===== src/rtl/display_pkg.sv =====
// display_pkg: shared constants, channel indices, FSM encoding and digit type
// for the display BCD sequencer.
package display_pkg;
  localparam int DEF_DATA_W = 32;
  localparam int DEF_BCD_N = 10;
  localparam logic [1:0] CH_PC = 2'd0;
  localparam logic [1:0] CH_R1 = 2'd1;
  localparam logic [1:0] CH_R2 = 2'd2;
  localparam logic [1:0] CH_PR = 2'd3;
  typedef enum logic [2:0] {S_IDLE, S_LOAD, S_SHIFT, S_STORE, S_DONE} state_e;
  typedef logic [3:0] bcd_digit_t;
endpackage


===== src/rtl/bcd_add3_shift.sv =====
// bcd_add3_shift: one double-dabble step, adjusting each BCD nibble >= 5 by +3
// and then shifting {bcd, bin} left by one.
module bcd_add3_shift #(
  parameter int DATA_W = 32,
  parameter int BCD_N = 10
) (
  input  logic [4*BCD_N+DATA_W-1:0] din_i,
  output logic [4*BCD_N+DATA_W-1:0] dout_o
);
  logic [4*BCD_N-1:0] adj;
  for (genvar g = 0; g < BCD_N; g++) begin : g_nib
    logic [3:0] nib;
    assign nib = din_i[DATA_W+4*g +: 4];
    assign adj[4*g +: 4] = nib >= 4'd5 ? nib + 4'd3 : nib;
  end
  assign dout_o = {adj[4*BCD_N-2:0], din_i[DATA_W-1:0], 1'b0};
endmodule


===== src/rtl/display_bcd_sequencer.sv =====
// display_bcd_sequencer: snapshots four values on start and converts each in turn
// to tens/ones digits plus overflow, committing all outputs together.
module display_bcd_sequencer
  import display_pkg::*;
#(
  parameter int DATA_W = DEF_DATA_W,
  parameter int BCD_N = DEF_BCD_N
) (
  input  logic              clk,
  input  logic              reset,
  input  logic              start,
  input  logic [DATA_W-1:0] pc,
  input  logic [DATA_W-1:0] read_register_1,
  input  logic [DATA_W-1:0] read_register_2,
  input  logic [DATA_W-1:0] print_register,
  output logic              busy,
  output logic              done,
  output bcd_digit_t        pc_tens,
  output bcd_digit_t        pc_ones,
  output bcd_digit_t        r1_tens,
  output bcd_digit_t        r1_ones,
  output bcd_digit_t        r2_tens,
  output bcd_digit_t        r2_ones,
  output bcd_digit_t        pr_tens,
  output bcd_digit_t        pr_ones,
  output logic [3:0]        ovf
);
  localparam int CNT_W = $clog2(DATA_W + 1);
  state_e state_q, state_d;
  logic [1:0] ch_q, ch_d;
  logic [DATA_W-1:0] snap_q [4];
  logic [DATA_W-1:0] snap_d [4];
  logic [DATA_W-1:0] bin_q, bin_d;
  logic [4*BCD_N-1:0] bcd_q, bcd_d;
  logic [CNT_W-1:0] cnt_q, cnt_d;
  bcd_digit_t sh_tens_q [4];
  bcd_digit_t sh_tens_d [4];
  bcd_digit_t sh_ones_q [4];
  bcd_digit_t sh_ones_d [4];
  bcd_digit_t out_tens_q [4];
  bcd_digit_t out_tens_d [4];
  bcd_digit_t out_ones_q [4];
  bcd_digit_t out_ones_d [4];
  logic [3:0] sh_ovf_q, sh_ovf_d, out_ovf_q, out_ovf_d;
  logic [4*BCD_N+DATA_W-1:0] step;
  bcd_add3_shift #(.DATA_W(DATA_W), .BCD_N(BCD_N)) u_step (
    .din_i  ({bcd_q, bin_q}),
    .dout_o (step)
  );
  always_comb begin
    state_d = state_q;
    ch_d = ch_q;
    snap_d = snap_q;
    bin_d = bin_q;
    bcd_d = bcd_q;
    cnt_d = cnt_q;
    sh_tens_d = sh_tens_q;
    sh_ones_d = sh_ones_q;
    sh_ovf_d = sh_ovf_q;
    out_tens_d = out_tens_q;
    out_ones_d = out_ones_q;
    out_ovf_d = out_ovf_q;
    case (state_q)
      S_IDLE: if (start) begin
        snap_d[CH_PC] = pc;
        snap_d[CH_R1] = read_register_1;
        snap_d[CH_R2] = read_register_2;
        snap_d[CH_PR] = print_register;
        ch_d = CH_PC;
        state_d = S_LOAD;
      end
      S_LOAD: begin
        bin_d = snap_q[ch_q];
        bcd_d = '0;
        cnt_d = '0;
        state_d = S_SHIFT;
      end
      S_SHIFT: begin
        {bcd_d, bin_d} = step;
        cnt_d = cnt_q + CNT_W'(1);
        state_d = cnt_q == CNT_W'(DATA_W - 1) ? S_STORE : S_SHIFT;
      end
      S_STORE: begin
        sh_tens_d[ch_q] = bcd_q[7:4];
        sh_ones_d[ch_q] = bcd_q[3:0];
        sh_ovf_d[ch_q] = |bcd_q[4*BCD_N-1:8];
        // Last channel commits every shadow, including the one just written, in one edge
        if (ch_q == CH_PR) begin
          out_tens_d = sh_tens_d;
          out_ones_d = sh_ones_d;
          out_ovf_d = sh_ovf_d;
          state_d = S_DONE;
        end else begin
          ch_d = ch_q + 2'd1;
          state_d = S_LOAD;
        end
      end
      default: state_d = S_IDLE;
    endcase
  end
  always_ff @(posedge clk) begin
    if (reset) begin
      state_q <= S_IDLE;
      ch_q <= '0;
      snap_q <= '{default: '0};
      bin_q <= '0;
      bcd_q <= '0;
      cnt_q <= '0;
      sh_tens_q <= '{default: '0};
      sh_ones_q <= '{default: '0};
      sh_ovf_q <= '0;
      out_tens_q <= '{default: '0};
      out_ones_q <= '{default: '0};
      out_ovf_q <= '0;
    end else begin
      state_q <= state_d;
      ch_q <= ch_d;
      snap_q <= snap_d;
      bin_q <= bin_d;
      bcd_q <= bcd_d;
      cnt_q <= cnt_d;
      sh_tens_q <= sh_tens_d;
      sh_ones_q <= sh_ones_d;
      sh_ovf_q <= sh_ovf_d;
      out_tens_q <= out_tens_d;
      out_ones_q <= out_ones_d;
      out_ovf_q <= out_ovf_d;
    end
  end
  assign busy = state_q inside {S_LOAD, S_SHIFT, S_STORE};
  assign done = state_q == S_DONE;
  assign pc_tens = out_tens_q[CH_PC];
  assign pc_ones = out_ones_q[CH_PC];
  assign r1_tens = out_tens_q[CH_R1];
  assign r1_ones = out_ones_q[CH_R1];
  assign r2_tens = out_tens_q[CH_R2];
  assign r2_ones = out_ones_q[CH_R2];
  assign pr_tens = out_tens_q[CH_PR];
  assign pr_ones = out_ones_q[CH_PR];
  assign ovf = out_ovf_q;
endmodule


===== config.mk =====
export PLATFORM = ihp-sg13g2
export DESIGN_NAME = display_bcd_sequencer
export DESIGN_NICKNAME = d
export VERILOG_FILES = /design/src/rtl/display_pkg.sv /design/src/rtl/bcd_add3_shift.sv /design/src/rtl/display_bcd_sequencer.sv
export SDC_FILE = /design/constraint.sdc
export NUM_CORES = 1
export LEC_CHECK = 0
export BUFFER_PORTS_ARGS = -buffer_cell sg13g2_buf_2
export CORE_MARGIN = 20
export CORE_UTILIZATION = 64
export CTS_BUF_LIST = sg13g2_buf_2 sg13g2_buf_4 sg13g2_buf_8
export CTS_CLUSTER_SIZE = 4
export DETAILED_ROUTE_END_ITERATION = 10
export PLACE_DENSITY_LB_ADDON = 0.08
export SLEW_MARGIN = 20
export SYNTH_ARGS = -nofsm -noshare
export SYNTH_HDL_FRONTEND = slang
export SYNTH_SLANG_ARGS = --single-unit

===== constraint.sdc =====
create_clock -name clk -period 2.93 [get_ports clk]
set_input_delay 0.586 -clock clk [delete_from_list [all_inputs] [get_ports clk]]
set_output_delay 0.586 -clock clk [all_outputs]
set_load 0.1 [all_outputs]

**Word level (Yosys, flattened, before mapping)**

Cells that the tools add are included.

- Input port bits: 131
- Register bits after elaboration: 283
- Output and inout port bits: 38

- Equality and inequality tests: 8
- Multiplexer cells: 30
- Reduce and logical (&&, ||, !) cells: 10
- Add/subtract/negate cells: 12
- Magnitude comparators: 14
- Bitwise logic cells: 1

Operator list:

| kind | count |
|---|---|
| $pmux 40 s2 | 1 |
| $bmux 32 s2 | 1 |
| $mux 32 | 2 |
| $pmux 32 s2 | 1 |
| $ge 4x3->1 const B | 10 |
| $mux 4 | 10 |
| $add 4x2->4 const B | 9 |
| $bwmux 16 | 2 |
| $reduce_or 32->1 | 1 |
| $pmux 3 s4 | 1 |
| $pmux 6 s2 | 1 |
| $mux 3 | 3 |
| $demux 4 s2 | 1 |
| $add 6x1->6 const B | 1 |
| $eq 3x2->1 const B | 2 |
| $eq 6x5->1 const B | 1 |
| $bwmux 4 | 1 |
| $mux 2 | 2 |
| $ne 2x2->1 const B | 2 |
| $pmux 2 s2 | 1 |
| $reduce_and 2->1 | 2 |
| $reduce_bool 2->1 | 2 |
| $add 3x2->3 const B | 1 |
| $eq 3x1->1 const B | 1 |
| 14 further kinds | 16 |

**Longest topological paths before layout**

Gate-level depths: netlist of run 1.

- Depth in word-level cells: 6
- Depth in mapped cells: 8
- Mapped depth without buffers: 4

**Hierarchy**

From an unflattened synthesis of run 1, not the netlist that was laid out.

- Cell total of the unflattened synthesis: 1424
- Area, all modules: 24596.3 um2

Modules (own cells, without submodules):

| module | times used | area an instance (um2) | seq. area each (um2) | cells an instance |
|---|---|---|---|---|
| display_bcd_sequencer | 1 | 23168.3 | 13422.9 | 1270 |
| bcd_add3_shift | 1 | 1427.9 | 0.0 | 154 |

**Worst setup path after synthesis of run 1**

Ideal clock, no wire load.

- Path kind: register to output
- From: register state_q[2]
- To: output port busy
- Arrival: 1.043 ns
- Path buffers: 2
- Setup slack: 1.301 ns
- Stages on the path, launching flop included: 4
- Data required time: 2.344 ns
- Path through: dfrbpq_1 > buf_16 > buf_1 > nor2_1

- Cells in the longest elaborated chain, start to end: 2

Ends and longest elaborated chain:

| item | line | source |
|---|---|---|
| start, declared | display_bcd_sequencer.sv:29 | `state_e state_q, state_d;` |
| start signal, assigned | display_bcd_sequencer.sv:116 | `state_q <= state_d;` |
| $eq 3x1->1 / $eq 3x2->1 (equally long branches) | display_bcd_sequencer.sv:130 | `assign busy = state_q inside {S_LOAD, S_SHIFT, S_STORE};` |
| $reduce_bool 3->1 * | display_bcd_sequencer.sv:130 |  |
| end, declared | display_bcd_sequencer.sv:16 | `output logic busy,` |

Mark *: on every way between the ends. The rest lies on a longest branch, timed or not.

**Final worst setup path of run 1**

- From: register state_q[1]
- To: register bin_q[9]

- Cells in the longest elaborated chain, start to end: 2

Ends and longest elaborated chain:

| item | line | source |
|---|---|---|
| $eq 3x2->1 / $eq 3x1->1 (equally long branches) | display_bcd_sequencer.sv:63 | `case (state_q)` |
| $pmux 32 s2 / $reduce_bool 2->1 (equally long branches) | - |  |
| end signal, assigned | display_bcd_sequencer.sv:119 | `bin_q <= bin_d;` |
| end, declared | display_bcd_sequencer.sv:33 | `logic [DATA_W-1:0] bin_q, bin_d;` |

Parallel ways exist; a longest one is shown, timed or not.
A chain may end at the register's enable or synchronous reset.

==> metrics.md, run 1 <==
| Metric | Value |
|---|---|
| Pins Over Slew Limit | 0 |
| Period utilisation layout | 0.607 |
| Grt ovf | 0 |
| Global-route wire length before repair | between 70 and 80 mm |
| Area of the multi-input gates | 9110 um^2 |
| Synth area leader | dfrbpq_1 |
| Die W | 233 um |
| Design area | 29400 um^2 |
| Crit path required time | 3.12 ns |
| RSZ-0062 raised after global routing | false |
| Num ports | 169 |
| GRT Max-Usage Layer | Metal2 |
| Clk root buf | buf_8 |
| Max_slew headroom | 0.763 |
| CP Data Arrival Time | 1.97 ns |
| Vias in the first global route | 11100 |
| Failing checks | fanout limit |
| # port buffers | 168 |
| Final GP Congestion | 0.555 |
| Final TNS setup | 0 ns |
| Worst skew pair latency | 0.33 ns |
| Cts hold-fix bufs | 0 |
| Metal4 usage | 0.00305 |
| Slew @ Worst Pin | 0.594 ns |
| Pleak | between 0.6 and 0.7 uW |
| 1st-iter DRT viols | 584 |
| Worst hold slack | 0.285 ns |
| Clock tree buffer depth | 3 |
| Pwr per Cell Area | 321 nW/um^2 |
| Synthesized cell area | 23900 um^2 |
| Post-CTS Setup Bufs | 0 |
| Worst Reg-to-Reg Cells | 7 |
| FP Rows | 50 |
| Hold depth | 2 |
| # resized after CTS | 0 |
| Max Fclk | 562 MHz |
| Pins over their fanout limit | 1 |
| Clk_skew | around 0.0089 ns |
| CTS clock-pin slew for the worst setup and hold paths | around 0.02 ns |
| Reg area | approximately 13000 um^2 |
| Top cells by area, synth | dfrbpq_1 56%, nand2_1 12%, a21oi_1 9.3% |
| VDD IR max | 0.00904 V |
| Post-synthesis sequential area ratio | 0.563 |
| Largest net degree at the start of global routing | 17 |
| Status | complete, but fails checks |
| #FFs+latches synth | ~270 |
| Critical Path Sink Type | register |
| Synthesized instance count | around 1400 |
| Tapcell count | 0 |
| H-tree Lvls | 4 |
| Initial core utilization | 0.656 |
| Final hold vios | 0 |
| Initial antenna violation count | 0 |
| Post-route DRC | 0 |
| Final layout net count | 2034 |
| Die height | 233 um |
| Hold Crit Class | register to register |
| Metal3 GRT Util | 0.161 |
| WL/cell | 24.0 um |
| Fraction of layout cells with a size suffix above 1 | 0.154 |
| CTS tree | built |
| Core area | 36400 um^2 |
| Antenna diodes | 0 |
| Most frequent cells in the layout | 406 x nand2_1, 274 x dfrbpq_1, 274 x tiehi |
| WL final | 45.8 mm |
| Synth cell types | 37 |
| Metal2 Track Usage GR | 0.296 |
| Detailed-route via count | 10800 |
| Commonest non-fill, non-tap cell in the layout | nand2_1 |
| GRT Resource Usage Total | 0.111 |
| Nature of the critical path startpoint | register |
| Setup CP Type | register to register |
| Max-Cap Viols | 0 |
| DP Worst Slack | about 1.1 ns |
| Syn avg cell area | 17.6 um^2 |
| Final setup margin | between 1 and 1.5 ns |
| DRT Pass-1 Iters | 4 |
| # fillers | 1390 |
| Final min period | 1.78 ns |
| Peak fanout along the critical path | 8 |
| Hpwl dp | 34.5 mm |
| Layout area overhead | 23.4% |
| DP Area | 27100 um^2 |
| Sink Count | 274 |
| Setup Viol. Count Final | 0 |
| Die area | about 54000 um^2 |
| Routed Antenna Nets | 0 |
| YS warnings | 1 |
| Total CTS buffers | 86 |
| Avg Vias per Cell | 5.67 |
| Yosys top cell area share | 0.563 |
flip-flops by register name, indices dropped and copies added, names as in the netlist:
name and count:
bcd_q 40, bin_q 32, snap_q 128, sh_ones_q 12, r1_ones 4, r2_ones 4
ch_q 2, r1_tens 4, cnt_q 6, sh_ovf_q 3, pr_tens 4, sh_tens_q 12
state_q 3, pr_ones 4, pc_ones 4, pc_tens 4, ovf 4, r2_tens 4
cell usage after synthesis, drive strengths merged:
cell    count
a21o       10
and4        1
nand3b      5
dfrbpq    274
inv         9
xor2        1
nor2       49
nor2b       2
xnor2       9
buf       128
o21ai      42
a21oi     255
a22oi      53
and3        2
nor4        8
nand2     414
mux2        6
nand3      10
or3         1
and2        3
nand2b     20
a221oi      1
mux4       32
or2         7
tiehi       1
nand4       6
nor3       10
power by group:
part	internal, uW	switching [uW]
Clock	2410	1190
Combinational	187	348
Sequential	5260	51.5
Total	7860	1590
cells by family (layout without fill, tap and decap cells):
family | after synthesis | count (layout) | synth area share
buffers and inverters | 137 | 418 | 0.0551
xor gates and xnor gates | 10 | 10 | 0.00609
other | 1 | 274 | 0.000304
and+or+nand+nor | 538 | 538 | 0.175
AOI/OAI and AO/OA | 361 | 361 | 0.145
muxes | 38 | 38 | 0.0557
DFF | 274 | 274 | 0.563
through the flow:
stage          std cells  utilization  total power (uW)
3_5_place_dp        1815        0.746              5860
3_3_place_gp        1815        0.746              5840
5_1_grt             1913        0.809              9690
6_report            1913        0.809              9450
2_1_floorplan       1632            -              5690
4_1_cts             1913        0.809              9440
routing by layer:
layer,vias to the layer above,wire length [um]
Metal5,-,0
Metal4,0,1350
Metal3,218,19100
Metal2,4919,25400
Metal1,5704,-
final cells by class:
type | count | share of cell area
clock inverters | 1 | 0.000247
clock buffers | 97 | 0.0777
repair buffers | 311 | 0.0872
multi-input cells | 947 | 0.309
tie cells | 274 | 0.0676
flip-flops and latches | 274 | 0.456
inverters | 9 | 0.00179
worst max-delay path, cell delays in order (launching register included):
cell      delay, ns
dfrbpq_1       0.26
nand2b_1       0.25
nor2_1         0.29
buf_1          0.22
buf_1          0.18
buf_1          0.20
a22oi_1        0.13
a21oi_1        0.12
path summary, 6_finish.rpt:
check | to | start | slack, ns
worst max-delay path | bin_q[9] | state_q[1] | 1.15
worst min register to register | bcd_q[1] | bcd_q[1] | 0.29
worst min-delay path | bcd_q[1] | bcd_q[1] | 0.29
worst max register to register | bin_q[9] | state_q[1] | 1.15
(Power assumes the default switching activity.)
==> inputs of run 2 (changes only) <==
--- a/config.mk
+++ b/config.mk
@@ -7,7 +7,7 @@
 export LEC_CHECK = 0
 export BUFFER_PORTS_ARGS = -buffer_cell sg13g2_buf_2
 export CORE_MARGIN = 20
-export CORE_UTILIZATION = 64
+export CORE_UTILIZATION = 53
 export CTS_BUF_LIST = sg13g2_buf_2 sg13g2_buf_4 sg13g2_buf_8
 export CTS_CLUSTER_SIZE = 4
 export DETAILED_ROUTE_END_ITERATION = 10
==> constraint.sdc (replaced) <==
create_clock -name clk -period 1.6 [get_ports clk]
set_input_delay 0.32 -clock clk [delete_from_list [all_inputs] [get_ports clk]]
set_output_delay 0.32 -clock clk [all_outputs]
set_load 0.1 [all_outputs]
==> run 2 against run 1 <==
The flow still finishes with violations (fanout limit). Clock power rose by 83%. Combinational power grew 89%. Die area rose by 17%. Total power grew 83%. Global-route usage shrank 1.8 points. Hold slack worse by 0.12 ns. Final area is 1.2% higher. Sequential power grew 83%. Critical path depth is 4 lower. Utilization is 13 points lower.
==> metrics.md, run 2 (synthesis gave the netlist of run 1 again) <==
| Metric | Value |
|---|---|
| Post-route DRC | 0 (unchanged) |
| Crit-path max cell delay | 0.28 ns (about the same) |
| Peak fanout along the critical path | 7 (-1) |
| Initial antenna violation count | 0 (unchanged) |
| Util after Layout | 0.677 (-0.132) |
| H-tree Lvls | 4 (unchanged) |
| Core area | 44000 um^2 (+21%) |
| Design area | 29800 um^2 (+1.2%) |
| Worst reg2reg setup slack | 0.18 ns (-0.97 ns) |
| Cell Chain, Critical Path | nor2_2 > nor2_1 > buf_2 |
| Most frequent cells in the layout | 406 x nand2_1, 274 x dfrbpq_1, 274 x tiehi |
| Avg Vias per Cell | 5.47 (-3.5%) |
| DRT Pass-1 Iters | 4 (unchanged) |
| Clk_skew | 0.00747 ns (-0.00139 ns) |
| Final hold vios | 0 (unchanged) |
| RSZ-0062 raised after global routing | false |
| Die height | 252 um (+8.2%) |
| Sink Count | 274 (unchanged) |
| Post-CTS Setup Bufs | 0 (unchanged) |
| Initial core utilization | 0.542 (-0.114) |
| Worst hold slack | 0.164 ns (-0.121 ns) |
| Max Fclk | 679 MHz |
| Largest net degree at the start of global routing | 17 (unchanged) |
| Layout area overhead | 24.9% |
| Slowest-stage cell, CP | buf_2 |
| Critical Path Sink Type | primary output |
| WL final | 44.7 mm (-2.5%) |
| CP Depth | 3 (-4) |
| Commonest non-fill, non-tap cell in the layout | nand2_1 |
| Status | complete, but fails checks |
| Setup Viol. Count Final | 0 (unchanged) |
| Cts hold-fix bufs | 0 (unchanged) |
| DP Worst Slack | 0.210 ns (-0.862 ns) |
| Final setup margin | 0.127 ns (-1.02 ns) |
| DP Area | 27500 um^2 (+1.3%) |
| Die area | 63600 um^2 (+17%) |
| FP Rows | 55 (+10%) |
| Crit-path leading delay family | simple AND/OR/NAND/NOR gates |
| Crit path required time | 1.28 ns (-1.84 ns) |
| CP endpoint | busy |
| Failing checks | fanout limit |
| CTS clock-pin slew for the worst setup and hold paths | 0.03 ns (about the same) |
| Detailed-route via count | 10700 (-1.7%) |
| CP Data Arrival Time | 1.15 ns (-0.82 ns) |
| Clock tree buffer depth | 3 (unchanged) |
| FF-to-FF Start | state_q[1] |
| Hold Crit Class | input port to register |
| Tapcell count | 0 (unchanged) |
| Pwr per Cell Area | 582 nW/um^2 (+81%) |
| Final layout net count | 2070 (+1.8%) |
| VDD IR max | 0.00909 V (+0.47%) |
| CTS tree | built |
| Antenna diodes | 0 (unchanged) |
| Pleak | 1.04 uW (+67%) |
| Num ports | 169 (unchanged) |
| Pins Over Slew Limit | 0 (unchanged) |
| Worst r2r dst | sh_tens_q[9] |
| Vias in the first global route | 11200 (+0.74%) |
| Nature of the critical path startpoint | register |
| Die W | 252 um (+8.2%) |
| Number of flip-flops in the largest register | 128 (unchanged) |
| Max-Cap Viols | 0 (unchanged) |
| # port buffers | 168 (unchanged) |
| Final min period | 1.47 ns |
| Leading registers by flop count | snap_q x128, bcd_q x40, bin_q x32 |
| Slew @ Worst Pin | 0.402 ns (-0.193 ns) |
| Total CTS buffers | 86 (unchanged) |
| Final TNS setup | 0 ns (unchanged) |
| Worst skew pair latency | 0.33 ns (about the same) |
| Final GP Congestion | 0.539 (-2.8%) |
| Period utilisation layout | 0.921 |
| Global-route wire length before repair | 71.6 mm (-1.3%) |
| Grt ovf | 0 (unchanged) |
| Worst Reg-to-Reg Cells | 6 (-1) |
| Worst path bufs/invs | 1 (-2) |
| Pins over their fanout limit | 1 (unchanged) |
| 1st-iter DRT viols | 429 (-27%) |
| Clk root buf | buf_8 |
| Setup crit start | state_q[1] |
| Largest Register | snap_q |
| GRT Resource Usage Total | 0.0927 (-0.0184) |
| # resized after CTS | 0 (unchanged) |
| Hpwl dp | 34.5 mm (about the same) |
| Fraction of layout cells with a size suffix above 1 | 0.160 (+0.00587) |
| Setup CP Type | register to primary output |
| Max_slew headroom | 0.840 (+0.0768) |
| WL/cell | 22.9 um (-4.3%) |
| Routed Antenna Nets | 0 (unchanged) |
-- run 2: power by group --
group / switching, uW / total, uW / internal (uW)
registers: 92.7 / 9720 / 9630
logic: 630 / 1010 / 382
clock network: 2180 / 6600 / 4420
total: 2900 / 17300 / 14400
-- run 2: through the flow --
stage / power, uW / instances
detailed placement: 10800 / 1851
global placement: 10800 / 1851
global route: 17800 / 1949
finish: 17300 / 1949
CTS: 17400 / 1949
floorplan: 10400 / 1632
-- run 2: per-layer routing --
layer	track usage	routed length (um)	share of wire	up-vias
Metal1	-	-	-	5786
Metal4	0.0000678	607	0.014	0
Metal5	0	0	0	-
Metal2	0.232	24400	0.55	4753
Metal3	0.148	19700	0.44	120
-- run 2: area by class of cell --
cell class	count	area, um^2
clock buffer	97	2290
clock inverter	1	7.26
fill	2183	14200
inverter	9	52.6
multi-input combinational	947	9110
sequential	274	13400
tie	274	1990
timing repair buffer	347	2920
-- run 2: worst reg2reg max path, delay by kind of cell, from the launching register on --
kind / cells / stage delay (ns)
AOI/OAI and AO/OA: 1 / 0.06
DFF: 1 / 0.26
and+or+nand+nor: 3 / 0.60
buffers and inverters: 2 / 0.38
-- run 2: worst min-delay path by stage --
stage / from / endpoint / slack (ns) / depth (start not counted)
finish: pc[23] / snap_q[119] / 0.16 / 3
global route: read_register_1[9] / snap_q[73] / 0.13 / 3
CTS: pc[23] / snap_q[119] / 0.13 / 3
detailed placement: sh_ones_q[14] / pc_ones[2] / 0.29 / 2
global placement: sh_tens_q[14] / pc_tens[2] / 0.28 / 2
floorplan: sh_tens_q[12] / pc_tens[0] / 0.27 / 2
